## src/rtl/branch_resolve.sv

```systemverilog
// Execute-stage branch resolution: carries BHT predictions through the D/E pipeline
// registers, checks them against the resolved outcome, drives BHT update and redirect.
module branch_resolve #(
    parameter int ADDR_WIDTH  = 64,
    parameter int INDEX_WIDTH = 5,
    parameter int COUNT_W     = 32
) (
    input  logic                   i_clk,
    input  logic                   i_arst_n,
    input  logic                   i_fetch_valid,
    input  logic [ADDR_WIDTH-1:0]  i_fetch_pc,
    input  logic                   i_pred_taken,
    input  logic [ADDR_WIDTH-1:0]  i_pred_target,
    input  logic                   i_stall_exec,
    input  logic                   i_flush,
    input  logic                   i_exec_is_branch,
    input  logic                   i_exec_taken,
    input  logic [ADDR_WIDTH-1:0]  i_exec_target,
    output logic                   o_bht_update,
    output logic                   o_branch_taken,
    output logic [INDEX_WIDTH-1:0] o_set_index_exec,
    output logic                   o_mispredict,
    output logic [ADDR_WIDTH-1:0]  o_redirect_pc,
    output logic [COUNT_W-1:0]     o_branch_cnt,
    output logic [COUNT_W-1:0]     o_mispred_cnt
);

    logic                  d_valid_q, d_valid_d;
    logic [ADDR_WIDTH-1:0] d_pc_q, d_pc_d;
    logic                  d_pred_taken_q, d_pred_taken_d;
    logic [ADDR_WIDTH-1:0] d_pred_target_q, d_pred_target_d;

    logic                  e_valid_q, e_valid_d;
    logic [ADDR_WIDTH-1:0] e_pc_q, e_pc_d;
    logic                  e_pred_taken_q, e_pred_taken_d;
    logic [ADDR_WIDTH-1:0] e_pred_target_q, e_pred_target_d;

    logic [COUNT_W-1:0]    branch_cnt_q, branch_cnt_d;
    logic [COUNT_W-1:0]    mispred_cnt_q, mispred_cnt_d;

    logic                  resolve;
    logic                  dir_wrong;
    logic                  target_wrong;
    logic                  mispredict;
    logic                  kill;
    logic [ADDR_WIDTH-1:0] redirect_pc;

    assign resolve      = e_valid_q & i_exec_is_branch & ~i_stall_exec;
    assign dir_wrong    = i_exec_taken != e_pred_taken_q;
    assign target_wrong = i_exec_taken & e_pred_taken_q & (i_exec_target != e_pred_target_q);
    assign mispredict   = resolve & (dir_wrong | target_wrong);
    assign kill         = i_flush | mispredict;
    assign redirect_pc  = i_exec_taken ? i_exec_target : (e_pc_q + ADDR_WIDTH'(4));

    // Kill beats hold beats load; a kill drops only the valid bits.
    always_comb begin
        d_valid_d       = d_valid_q;
        d_pc_d          = d_pc_q;
        d_pred_taken_d  = d_pred_taken_q;
        d_pred_target_d = d_pred_target_q;
        e_valid_d       = e_valid_q;
        e_pc_d          = e_pc_q;
        e_pred_taken_d  = e_pred_taken_q;
        e_pred_target_d = e_pred_target_q;
        if (kill) begin
            d_valid_d = 1'b0;
            e_valid_d = 1'b0;
        end else if (!i_stall_exec) begin
            d_valid_d       = i_fetch_valid;
            d_pc_d          = i_fetch_pc;
            d_pred_taken_d  = i_pred_taken;
            d_pred_target_d = i_pred_target;
            e_valid_d       = d_valid_q;
            e_pc_d          = d_pc_q;
            e_pred_taken_d  = d_pred_taken_q;
            e_pred_target_d = d_pred_target_q;
        end
    end

    always_comb begin
        branch_cnt_d  = branch_cnt_q;
        mispred_cnt_d = mispred_cnt_q;
        if (resolve && (branch_cnt_q != {COUNT_W{1'b1}})) begin
            branch_cnt_d = branch_cnt_q + COUNT_W'(1);
        end
        if (mispredict && (mispred_cnt_q != {COUNT_W{1'b1}})) begin
            mispred_cnt_d = mispred_cnt_q + COUNT_W'(1);
        end
    end

    always_ff @(posedge i_clk or negedge i_arst_n) begin
        if (!i_arst_n) begin
            d_valid_q       <= 1'b0;
            d_pc_q          <= '0;
            d_pred_taken_q  <= 1'b0;
            d_pred_target_q <= '0;
            e_valid_q       <= 1'b0;
            e_pc_q          <= '0;
            e_pred_taken_q  <= 1'b0;
            e_pred_target_q <= '0;
            branch_cnt_q    <= '0;
            mispred_cnt_q   <= '0;
        end else begin
            d_valid_q       <= d_valid_d;
            d_pc_q          <= d_pc_d;
            d_pred_taken_q  <= d_pred_taken_d;
            d_pred_target_q <= d_pred_target_d;
            e_valid_q       <= e_valid_d;
            e_pc_q          <= e_pc_d;
            e_pred_taken_q  <= e_pred_taken_d;
            e_pred_target_q <= e_pred_target_d;
            branch_cnt_q    <= branch_cnt_d;
            mispred_cnt_q   <= mispred_cnt_d;
        end
    end

    // Pass-through outputs are gated by reset so everything reads 0 while reset is held.
    assign o_bht_update     = resolve;
    assign o_mispredict     = mispredict;
    assign o_branch_taken   = i_exec_taken & i_arst_n;
    assign o_set_index_exec = e_pc_q[INDEX_WIDTH+1:2] & {INDEX_WIDTH{i_arst_n}};
    assign o_redirect_pc    = redirect_pc & {ADDR_WIDTH{i_arst_n}};
    assign o_branch_cnt     = branch_cnt_q;
    assign o_mispred_cnt    = mispred_cnt_q;

endmodule

```

## config.mk

```make
export PLATFORM = asap7
export DESIGN_NAME = branch_resolve
export DESIGN_NICKNAME = d
export VERILOG_FILES = /design/src/rtl/branch_resolve.sv
export SDC_FILE = /design/constraint.sdc
export NUM_CORES = 1
export LEC_CHECK = 0
export BUFFER_PORTS_ARGS = -buffer_cell BUFx2_ASAP7_75t_R
export CORE_MARGIN = 1
export CORE_UTILIZATION = 25
export CORNER = WC
export DETAILED_ROUTE_END_ITERATION = 8
export SLEW_MARGIN = 20
export SYNTH_ARGS = -nofsm -noshare
export SYNTH_HDL_FRONTEND = slang
export SYNTH_SLANG_ARGS = --single-unit
```

## constraint.sdc

```tcl
# times in ps, capacitances in fF
create_clock -name i_clk -period 1560 [get_ports i_clk]
set_input_delay 0 -clock i_clk [delete_from_list [all_inputs] [get_ports i_clk]]
set_output_delay 0 -clock i_clk [all_outputs]
set_load 0.5 [all_outputs]
```

==> flow_metrics.py, run 1 <==
metrics = {
    "drt": {
        "detail_route.first_pass.iterations": 6,
        "wl_m2_mm": 3.09,
        "post_drt_wl_per_cell_um": 2.71,
        "routed-via-count": 21915,
        "detailroute.wirelength.m4_um": 906,
        "drtIter0Drc": 599,
        "routed_wl_mm": 8.45,
        "postRouteAntennaNets": 0,
        "vias_per_cell": 7.04,
        "wl_m3_mm": 4.00,
        "drcViolationCount": 0,
    },
    "placement": {
        "placed_standard_cell_area_um2": 297,
        "place.detailed.hpwl_mm": 6.35,
        "port_buffer_count": 335,
        "finalWeightedCongestion": 0.628,
    },
    "power_and_ir_drop": {
        "vdd.ir_drop.worst_uv": 756,
        "cellPowerDensity_nw_per_um2": 1510,
        "leakage_power_figure_nw": 3480,
    },
    "floorplanning": {
        "num_io_pins": 336,
        "fp.coreArea_um2": 1020,
        "floorplan.die.width_um": 34.2,
        "initial_core_util": 0.253,
        "chipHeight_um": 34.2,
        "rows": 118,
        "die_area_um2": 1170,
    },
    "clocking": {
        "clock_tree.root_cell": "BUFx8_ASAP7_75t_R",
        "clock_tree_from_tritoncts": "done",
        "ctsResizeCount": 0,
        "cts.htree.levels": 1,
        "tritoncts.num_buffers": 22,
        "ctsLongestPathBuffers": 3,
        "worst_setup_hold_path_clk_slew_ps": 24,
        "clk_latency_ps": 136,
        "clock_sinks": 324,
    },
    "run_status": {
        "outcome": "finished clean",
    },
    "synth": {
        "ys_seq_elements": 324,
        "synth-seq-area-share": 0.475,
        "yosys_warnings": 1,
        "synthesis.area_um2": 258,
        "postSynthCellCount": 1634,
        "avgSynthCellArea_um2": 0.158,
        "synth_cell_type_count": 32,
    },
    "final_layout": {
        "antenna-diode-count": 0,
        "layout-drive-gt1-share": 0.472,
        "num-nets-final": 3003,
        "finish.instance_area_um2": 353,
        "final_util": 0.345,
        "synthToLayoutAreaGrowth_pct": 36.6,
    },
    "setup_path": {
        "worst-setup-path-type": "flop to output port",
        "worstSetupStartpointType": "flop",
        "cp.arrival_ps": 970,
        "capturing_element_type_of_the_critical_path": "output port",
        "timing.critical_path.fanout_max": 52,
        "worst_ep_required_time_ps": 1560,
    },
    "flow_run": {
        "drv.max_cap_violation_count": 0,
    },
    "timing": {
        "skew_ps": 15.4,
        "max_freq_mhz": 1030,
        "grt_setup_unrepaired": "false",
        "final_min_period_over_clock_period": 0.622,
        "slew-limit-headroom": 0.212,
        "final-hold-violation-count": 0,
        "setup_violations": 0,
        "worst_slew_pin_slew_ps": 252,
        "tns_ps": 0,
        "finalWorstPathRequiredPeriod_ps": 970,
        "finalMaxSlewViolations": 0,
    },
    "grt": {
        "grt_pass1_vias": 19167,
        "grt_util_all_layers": 0.0837,
        "largest_net_degree_at_the_start_of_global_routing": 76,
        "grt_first_pass_wirelength_mm": 12.0,
        "remaining_global_route_overflow": 0,
    },
    "worst_hold_path": {
        "timing.hold.worst.class": "input pin to flop",
    },
}
-- synthesized netlist by cell type --
master                   instances  area share
AND2x2_ASAP7_75t_R             158       0.053
AND3x1_ASAP7_75t_R              27      0.0091
AND4x1_ASAP7_75t_R              23      0.0091
AND5x1_ASAP7_75t_R               7      0.0032
AO21x1_ASAP7_75t_R              11      0.0037
AO221x1_ASAP7_75t_R              1     0.00056
AO222x2_ASAP7_75t_R              1     0.00068
AO22x1_ASAP7_75t_R               6      0.0030
AO32x1_ASAP7_75t_R              45       0.020
AOI21x1_ASAP7_75t_R             10      0.0045
AOI22x1_ASAP7_75t_R            135       0.076
BUFx2_ASAP7_75t_R              156       0.044
BUFx3_ASAP7_75t_R                2     0.00068
DFFASRHQNx1_ASAP7_75t_R        324        0.48
INVx1_ASAP7_75t_R               86       0.015
NAND2x1_ASAP7_75t_R            194       0.066
NAND3x1_ASAP7_75t_R              3      0.0019
NOR2x1_ASAP7_75t_R              27      0.0091
NOR3x1_ASAP7_75t_R               1     0.00062
OA211x2_ASAP7_75t_R              9      0.0041
OA21x2_ASAP7_75t_R              22      0.0087
OA22x2_ASAP7_75t_R               6      0.0034
OA31x2_ASAP7_75t_R               1     0.00085
OAI21x1_ASAP7_75t_R             17      0.0077
OAI22x1_ASAP7_75t_R            129       0.073
OR2x2_ASAP7_75t_R               26      0.0088
OR3x1_ASAP7_75t_R               57       0.019
OR4x1_ASAP7_75t_R               52       0.021
OR5x1_ASAP7_75t_R               12      0.0054
TIEHIx1_ASAP7_75t_R              1     0.00017
XNOR2x2_ASAP7_75t_R             46       0.029
XOR2x2_ASAP7_75t_R              39       0.024
-- area by class of cell --
| type | instances | area, µm² |
|---|---|---|
| multi-input combinational | 1065 | 120 |
| timing repair buffer | 980 | 73.7 |
| clock buffer | 25 | 6.97 |
| fill | 4919 | 669 |
| inverter | 86 | 3.81 |
| tie | 324 | 14.2 |
| tap | 296 | 8.63 |
| sequential | 324 | 123 |
| clock inverter | 15 | 2.61 |
-- layout by cell type, fill, tap and decap left out, types with 12 or more instances in the layout --
cell and instances:
OA21x2_ASAP7_75t_R 22, DFFASRHQNx1_ASAP7_75t_R 324, OR5x1_ASAP7_75t_R 12, BUFx2_ASAP7_75t_R 956
OAI22x1_ASAP7_75t_R 129, NAND2x1_ASAP7_75t_R 194, INVx1_ASAP7_75t_R 85, OR2x2_ASAP7_75t_R 26
BUFx16f_ASAP7_75t_R 23, NOR2x1_ASAP7_75t_R 27, AOI22x1_ASAP7_75t_R 135, OAI21x1_ASAP7_75t_R 17
XOR2x2_ASAP7_75t_R 39, AND3x1_ASAP7_75t_R 27, OR4x1_ASAP7_75t_R 52, XNOR2x2_ASAP7_75t_R 46
TIEHIx1_ASAP7_75t_R 324, AND2x2_ASAP7_75t_R 158, BUFx5_ASAP7_75t_R 14, AO32x1_ASAP7_75t_R 45
AND4x1_ASAP7_75t_R 23, OR3x1_ASAP7_75t_R 57
-- logic make-up (layout without fill, tap and decap cells) --
family	Yosys count	count (layout)	share of synthesized area
flip-flops	324	324	0.475
AND/OR/NAND/NOR	587	587	0.206
other	1	324	0.000169
XOR/XNOR	85	85	0.0527
buffers and inverters	244	1106	0.0592
AO/OA/AOI/OAI	393	393	0.206
-- routing by layer --
metal | vias up | track usage | share of wire
M2 | 12400 | 0.195 | 0.37
M5 | 2 | 0.0279 | 0.054
M7 | - | 0 | 0
M3 | 1453 | 0.164 | 0.47
M4 | 304 | 0.0247 | 0.11
M1 | 7754 | - | -
M6 | 2 | 0 | 0
-- metrics by stage --
stage | setup slack, ps | cells | hold WS (ps) | power, W
after floorplan | 945 | 1957 | -28.2 | 0.000315
after global placement | 642 | 2454 | 9.95 | 0.000351
after detailed placement | 640 | 2454 | 9.39 | 0.000352
after CTS | 583 | 2995 | -95.0 | 0.000530
after global routing | 552 | 3115 | -0.0368 | 0.000552
final | 590 | 3115 | 1.59 | 0.000535
-- report_power, final --
part	leakage, nW	internal (W)	switching [W]	total (W)
combinational	2500	0.0000792	0.0000623	0.000144
clock	177	0.0000789	0.0000774	0.000157
sequential	807	0.000200	0.0000333	0.000234
-- registers in the layout, summed over array words and instances, names as in the netlist, 32 cells and up --
name	flops
d_pc_q	64
d_pred_target_q	64
e_pc_q	64
e_pred_target_q	64
o_branch_cnt	32
o_mispred_cnt	32
-- what timing repair did --
action | in CTS | in global routing
hold buffers | 501 | 114
endpoints found under the hold margin | 346 | 102
setup buffers | 0 | 0
-- worst max-delay path, stage by stage (launching register included) --
cell,delay (ps)
DFFASRHQNx1_ASAP7_75t_R,103
XOR2x2_ASAP7_75t_R,59
AND4x1_ASAP7_75t_R,55
AND5x1_ASAP7_75t_R,64
AND3x1_ASAP7_75t_R,46
NAND3x1_ASAP7_75t_R,21
BUFx2_ASAP7_75t_R,86
NAND2x1_ASAP7_75t_R,105
INVx4_ASAP7_75t_R,102
BUFx6f_ASAP7_75t_R,85
BUFx2_ASAP7_75t_R,63
-- path summary, 6_finish.rpt --
kind	cells past startpoint	to	slack [ps]	start
min	7	d_pc_q[6]	2	i_fetch_pc[6]
min in group asynchronous	6	o_branch_cnt[29]	23	i_arst_n
max in group asynchronous	8	d_pc_q[16]	1166	i_arst_n
max reg2reg	10	e_pc_q[38]	616	e_pred_target_q[36]
min reg2reg	1	e_pred_target_q[33]	86	e_pred_target_q[33]
max	10	o_mispredict	590	e_pred_target_q[36]
(Power assumes the default switching activity.)
==> run 2: changes to the inputs <==
Clock period 1560 ps to 985 ps, I/O delays scaled along.
==> run 2 against run 1 <==
  * First-iteration DRC count decreased by 9.2%
  * Critical path type unchanged
  * Register-to-register slack got worse by 410 ps
  * Largest cell class unchanged
  * Clock power is 57% higher
==> flow_metrics.py, run 2 (synthesis gave the netlist of run 1 again) <==
metrics = {
    "timing": {
        "final-hold-violation-count": 0,
        "finalWorstPathRequiredPeriod_ps": 883,
        "finalMaxSlewViolations": 0,
        "final_min_period_over_clock_period": 0.897,
        "worst_slew_pin_slew_ps": 246,
        "max_freq_mhz": 1130,
        "skew_ps": 16.8,
        "tns_ps": 0,
        "grt_setup_unrepaired": "false",
        "slew-limit-headroom": 0.231,
        "setup_violations": 0,
    },
    "drt": {
        "routed_wl_mm": 8.43,
        "post_drt_wl_per_cell_um": 2.72,
        "detail_route.first_pass.iterations": 5,
        "drcViolationCount": 0,
        "vias_per_cell": 7.07,
        "postRouteAntennaNets": 0,
        "routed-via-count": 21953,
        "drtIter0Drc": 544,
    },
    "floorplanning": {
        "initial_core_util": 0.253,
        "num_io_pins": 336,
        "floorplan.die.width_um": 34.2,
        "chipHeight_um": 34.2,
        "fp.coreArea_um2": 1020,
        "rows": 118,
        "die_area_um2": 1170,
    },
    "power_and_ir_drop": {
        "finalPower_w": 0.000843,
        "cellPowerDensity_nw_per_um2": 2400,
        "leakage_power_figure_nw": 3470,
        "vdd.ir_drop.worst_uv": 1320,
    },
    "worst_hold_path": {
        "hold-path-cell-count": 7,
        "min_from": "i_fetch_pc[22]",
        "timing.hold.worst.class": "input pin to flop",
        "timing.hold.worst_endpoint": "d_pc_q[22]",
    },
    "setup_path": {
        "worst_setup_path_startpoint": "e_pc_q[2]",
        "rr_endpoint": "e_pred_target_q[47]",
        "r2r-start": "e_pred_target_q[0]",
        "worstSetupStartpointType": "flop",
        "worst_ep_required_time_ps": 985,
        "capturing_element_type_of_the_critical_path": "output port",
        "timing.critical_path.fanout_max": 9,
        "worst-r2r-setup-slack_ps": 211,
        "worst-setup-path-type": "flop to output port",
        "cp.arrival_ps": 883,
        "reg2regPathDepth": 9,
    },
    "clocking": {
        "cts.htree.levels": 1,
        "tritoncts.num_buffers": 21,
        "clock_sinks": 324,
        "cts_post_setup_buffers_inserted": 0,
        "worst_setup_hold_path_clk_slew_ps": 25,
        "clock_tree_from_tritoncts": "done",
        "clk_latency_ps": 137,
        "clock_tree.root_cell": "BUFx8_ASAP7_75t_R",
        "ctsLongestPathBuffers": 3,
    },
    "grt": {
        "remaining_global_route_overflow": 0,
        "grt_util_all_layers": 0.0837,
        "grt_pass1_vias": 19109,
        "grt_first_pass_wirelength_mm": 12.0,
        "largest_net_degree_at_the_start_of_global_routing": 86,
    },
    "placement": {
        "place.detailed.hpwl_mm": 6.37,
        "port_buffer_count": 335,
        "finalWeightedCongestion": 0.599,
        "placed_standard_cell_area_um2": 298,
    },
    "final_layout": {
        "antenna-diode-count": 0,
        "num-nets-final": 2995,
        "most_common_cell_after_layout_fill_and_taps_aside": "BUFx2_ASAP7_75t_R",
        "multi_input_area_um2": 120,
        "synthToLayoutAreaGrowth_pct": 36.0,
        "layout-drive-gt1-share": 0.470,
        "fillCellCount": 4926,
        "most-common-layout-cells": "BUFx2_ASAP7_75t_R, DFFASRHQNx1_ASAP7_75t_R, TIEHIx1_ASAP7_75t_R",
        "finish.instance_area_um2": 351,
        "seqCellArea_um2": 123,
    },
    "run_status": {
        "outcome": "finished clean",
    },
    "flow_run": {
        "drv.max_cap_violation_count": 0,
    },
}
==> run 2: cell types whose count changed in the layout (fill, tap and decap cells not counted), sizes merged <==
cell	previous run	this run
INV	96	92
CKINVDC	5	2
BUF	1005	1001
==> run 2: worst max-delay path by stage <==
stage	end	slack (ps)	cells past startpoint
after CTS	o_redirect_pc[63]	114	8
after floorplan	o_redirect_pc[62]	370	9
after detailed placement	e_pred_target_q[50]	222	9
after global routing	o_redirect_pc[63]	90	8
final	o_redirect_pc[63]	102	8
after global placement	e_pred_target_q[42]	228	9
==> run 2: worst max-delay path, cell delays in order (launching register included) <==
cell and delay [ps]:
DFFASRHQNx1_ASAP7_75t_R 136, OR5x1_ASAP7_75t_R 104, OR2x2_ASAP7_75t_R 59, OR4x1_ASAP7_75t_R 100, OR4x1_ASAP7_75t_R 97, OR4x1_ASAP7_75t_R 93, OA211x2_ASAP7_75t_R 63, AO221x1_ASAP7_75t_R 57
BUFx2_ASAP7_75t_R 35
==> run 2: final cells by class <==
class	count	share of cell area
clock buffer	28	0.0214
clock inverter	8	0.00377
inverter	86	0.0108
multi-input combinational	1065	0.342
sequential	324	0.349
tap	296	0.0246
tie	324	0.0403
timing repair buffer	973	0.207
==> run 2: repair_timing <==
item                       4_1_cts  5_1_grt
hold endpoints to repair       272       75
resized for setup                0        0
setup endpoints to repair        0        0
hold buffers                   504       96
==> run 2: routing by layer <==
metal	vias to the layer above	routed length (µm)	share of wire	global-route usage
M7	-	0	0	0
M6	4	0	0	0
M5	6	467	0.055	0.0274
M4	302	913	0.11	0.0250
M3	1488	3990	0.47	0.165
M2	12418	3060	0.36	0.194
M1	7735	-	-	-
==> run 2: per-stage QoR <==
stage,utilization,std cells,hold slack (ps),setup WS (ps)
2_1_floorplan,-,1957,-28.2,370
3_3_place_gp,0.291,2464,27.7,228
3_5_place_dp,0.291,2464,27.1,222
4_1_cts,0.336,3004,-93.2,114
5_1_grt,0.344,3104,0.0198,90.3
6_report,0.344,3104,0.922,102
==> run 2: report_power, final <==
part           switching, W  internal [W]
Clock              0.000117      0.000130
Combinational     0.0000986      0.000125
Sequential        0.0000526      0.000317
Total              0.000268      0.000571
==> run 3: changes to the inputs <==
Settings changed: CORE_UTILIZATION 25 to 50, PLACE_DENSITY from default to 0.73.
==> run 3 against run 2 <==
  * Global-route usage up 5.6 points
  * Flip-flop and latch count unchanged
  * Worst hold slack better by 0.89 ps
  * Largest cell class unchanged
  * Die area down 48%
  * Worst setup slack better by 25 ps
  * Sequential power about the same
  * Power down 1.9%
  * Fmax up 3.0%
  * Non-clock buffer count down 38
  * Final area down 1.4%
==> flow_metrics.py, run 3 (synthesis gave the netlist of run 1 again) <==
metrics = {
    "placement": {
        "port_buffer_count": 335,
        "finalWeightedCongestion": 0.625,
        "placed_standard_cell_area_um2": 294,
        "place_inst": 2329,
        "place.detailed.hpwl_mm": 5.22,
    },
    "floorplanning": {
        "die_area_um2": 612,
        "fp.coreArea_um2": 508,
        "num_io_pins": 336,
        "initial_core_util": 0.508,
        "floorplan.die.width_um": 24.7,
        "chipHeight_um": 24.7,
        "rows": 83,
    },
    "drt": {
        "postRouteAntennaNets": 0,
        "wl_m3_mm": 3.59,
        "routed_wl_mm": 7.33,
        "routed-via-count": 21853,
        "drtIter0Drc": 581,
        "drcViolationCount": 0,
        "vias_per_cell": 7.44,
        "wl_m2_mm": 2.34,
        "detailroute.wirelength.m4_mm": 1.11,
        "post_drt_wl_per_cell_um": 2.50,
        "detail_route.first_pass.iterations": 4,
    },
    "clocking": {
        "clk_latency_ps": 133,
        "ctsLongestPathBuffers": 3,
        "cts.htree.levels": 1,
        "worst_setup_hold_path_clk_slew_ps": 24,
        "clock_tree_from_tritoncts": "done",
        "tritoncts.num_buffers": 20,
        "clock_sinks": 324,
        "clock_tree.root_cell": "BUFx8_ASAP7_75t_R",
    },
    "timing": {
        "final_min_period_over_clock_period": 0.871,
        "skew_ps": 15.4,
        "tns_ps": 0,
        "finalWorstPathRequiredPeriod_ps": 858,
        "finalMaxSlewViolations": 0,
        "worst_slew_pin_slew_ps": 238,
        "final-hold-violation-count": 0,
        "grt_setup_unrepaired": "false",
        "max_freq_mhz": 1170,
        "setup_violations": 0,
        "slew-limit-headroom": 0.256,
    },
    "final_layout": {
        "synthToLayoutAreaGrowth_pct": 34.1,
        "antenna-diode-count": 0,
        "layout-drive-gt1-share": 0.462,
        "finish.instance_area_um2": 347,
        "num-nets-final": 2956,
        "most_common_cell_after_layout_fill_and_taps_aside": "BUFx2_ASAP7_75t_R",
        "layoutNonFillerInstCount": 2936,
        "most-common-layout-cells": "BUFx2_ASAP7_75t_R, DFFASRHQNx1_ASAP7_75t_R, TIEHIx1_ASAP7_75t_R",
        "fillCellCount": 2465,
    },
    "worst_hold_path": {
        "timing.hold.worst.class": "input pin to flop",
    },
    "setup_path": {
        "worst-setup-path-type": "flop to output port",
        "timing.critical_path.fanout_max": 9,
        "capturing_element_type_of_the_critical_path": "output port",
        "worst_ep_required_time_ps": 985,
        "worstSetupStartpointType": "flop",
        "cp.arrival_ps": 858,
    },
    "grt": {
        "grt_util_all_layers": 0.139,
        "remaining_global_route_overflow": 0,
        "grt_first_pass_wirelength_mm": 10.9,
        "grt_pass1_vias": 19607,
        "largest_net_degree_at_the_start_of_global_routing": 89,
    },
    "power_and_ir_drop": {
        "cellPowerDensity_nw_per_um2": 2390,
        "vdd.ir_drop.worst_uv": 1500,
        "leakage_power_figure_nw": 3520,
        "finalPower_w": 0.000827,
    },
    "run_status": {
        "outcome": "finished clean",
    },
    "flow_run": {
        "drv.max_cap_violation_count": 0,
    },
}
run 3: routing by layer:
metal,up-vias,global-route usage
M1,7658,-
M2,12068,0.322
M3,1871,0.281
M4,254,0.0477
M5,2,0.0351
M6,0,0
M7,-,0
run 3: metrics by stage:
step                      worst slack (ps)   util  hold WS (ps)
after floorplan                        370      -         -28.2
after global placement                 250  0.577          33.3
after detailed placement               242  0.578          32.7
after CTS                              130  0.663         -91.2
after global routing                   104  0.682       0.00763
final                                  127  0.682          1.81
run 3: final cells by class:
class | instances | area, µm² | share of cell area
Inverter | 86 | 3.81 | 0.0110
Clock buffer | 26 | 7.10 | 0.0205
Tap cell | 166 | 4.84 | 0.0140
Clock inverter | 10 | 0.846 | 0.00244
Multi-Input combinational cell | 1065 | 120 | 0.347
Sequential cell | 324 | 123 | 0.354
Tie cell | 324 | 14.2 | 0.0409
Timing Repair Buffer | 935 | 72.8 | 0.210
run 3: final timing paths:
check                                    start                   to  slack, ps  cells past startpoint
min in group asynchronous             i_arst_n     o_branch_cnt[31]         13                      5
max                                  e_pc_q[2]    o_redirect_pc[63]        127                      8
min reg2reg                e_pred_target_q[63]  e_pred_target_q[63]         87                      1
min                              i_fetch_pc[6]            d_pc_q[6]          2                      7
max in group asynchronous             i_arst_n           e_pc_q[38]        677                      8
max reg2reg                e_pred_target_q[46]            e_pc_q[3]        202                     11
run 3: where the power goes:
part           leakage, nW  switching (W)  internal [W]
clock network          166       0.000112      0.000122
logic                 2550      0.0000959      0.000124
registers              807      0.0000520      0.000317
total                 3520       0.000260      0.000563
run 3: timing repair:
item	in CTS	in global routing
endpoints found under the hold margin	193	42
setup buffers	0	0
hold buffers	477	76
run 3: critical path, cell delays in order, from the launching register on:
cell and delay, ps:
DFFASRHQNx1_ASAP7_75t_R 134, OR5x1_ASAP7_75t_R 97, OR2x2_ASAP7_75t_R 56, OR4x1_ASAP7_75t_R 100, OR4x1_ASAP7_75t_R 94, OR4x1_ASAP7_75t_R 89, OA211x2_ASAP7_75t_R 60, AO221x1_ASAP7_75t_R 57
BUFx2_ASAP7_75t_R 36
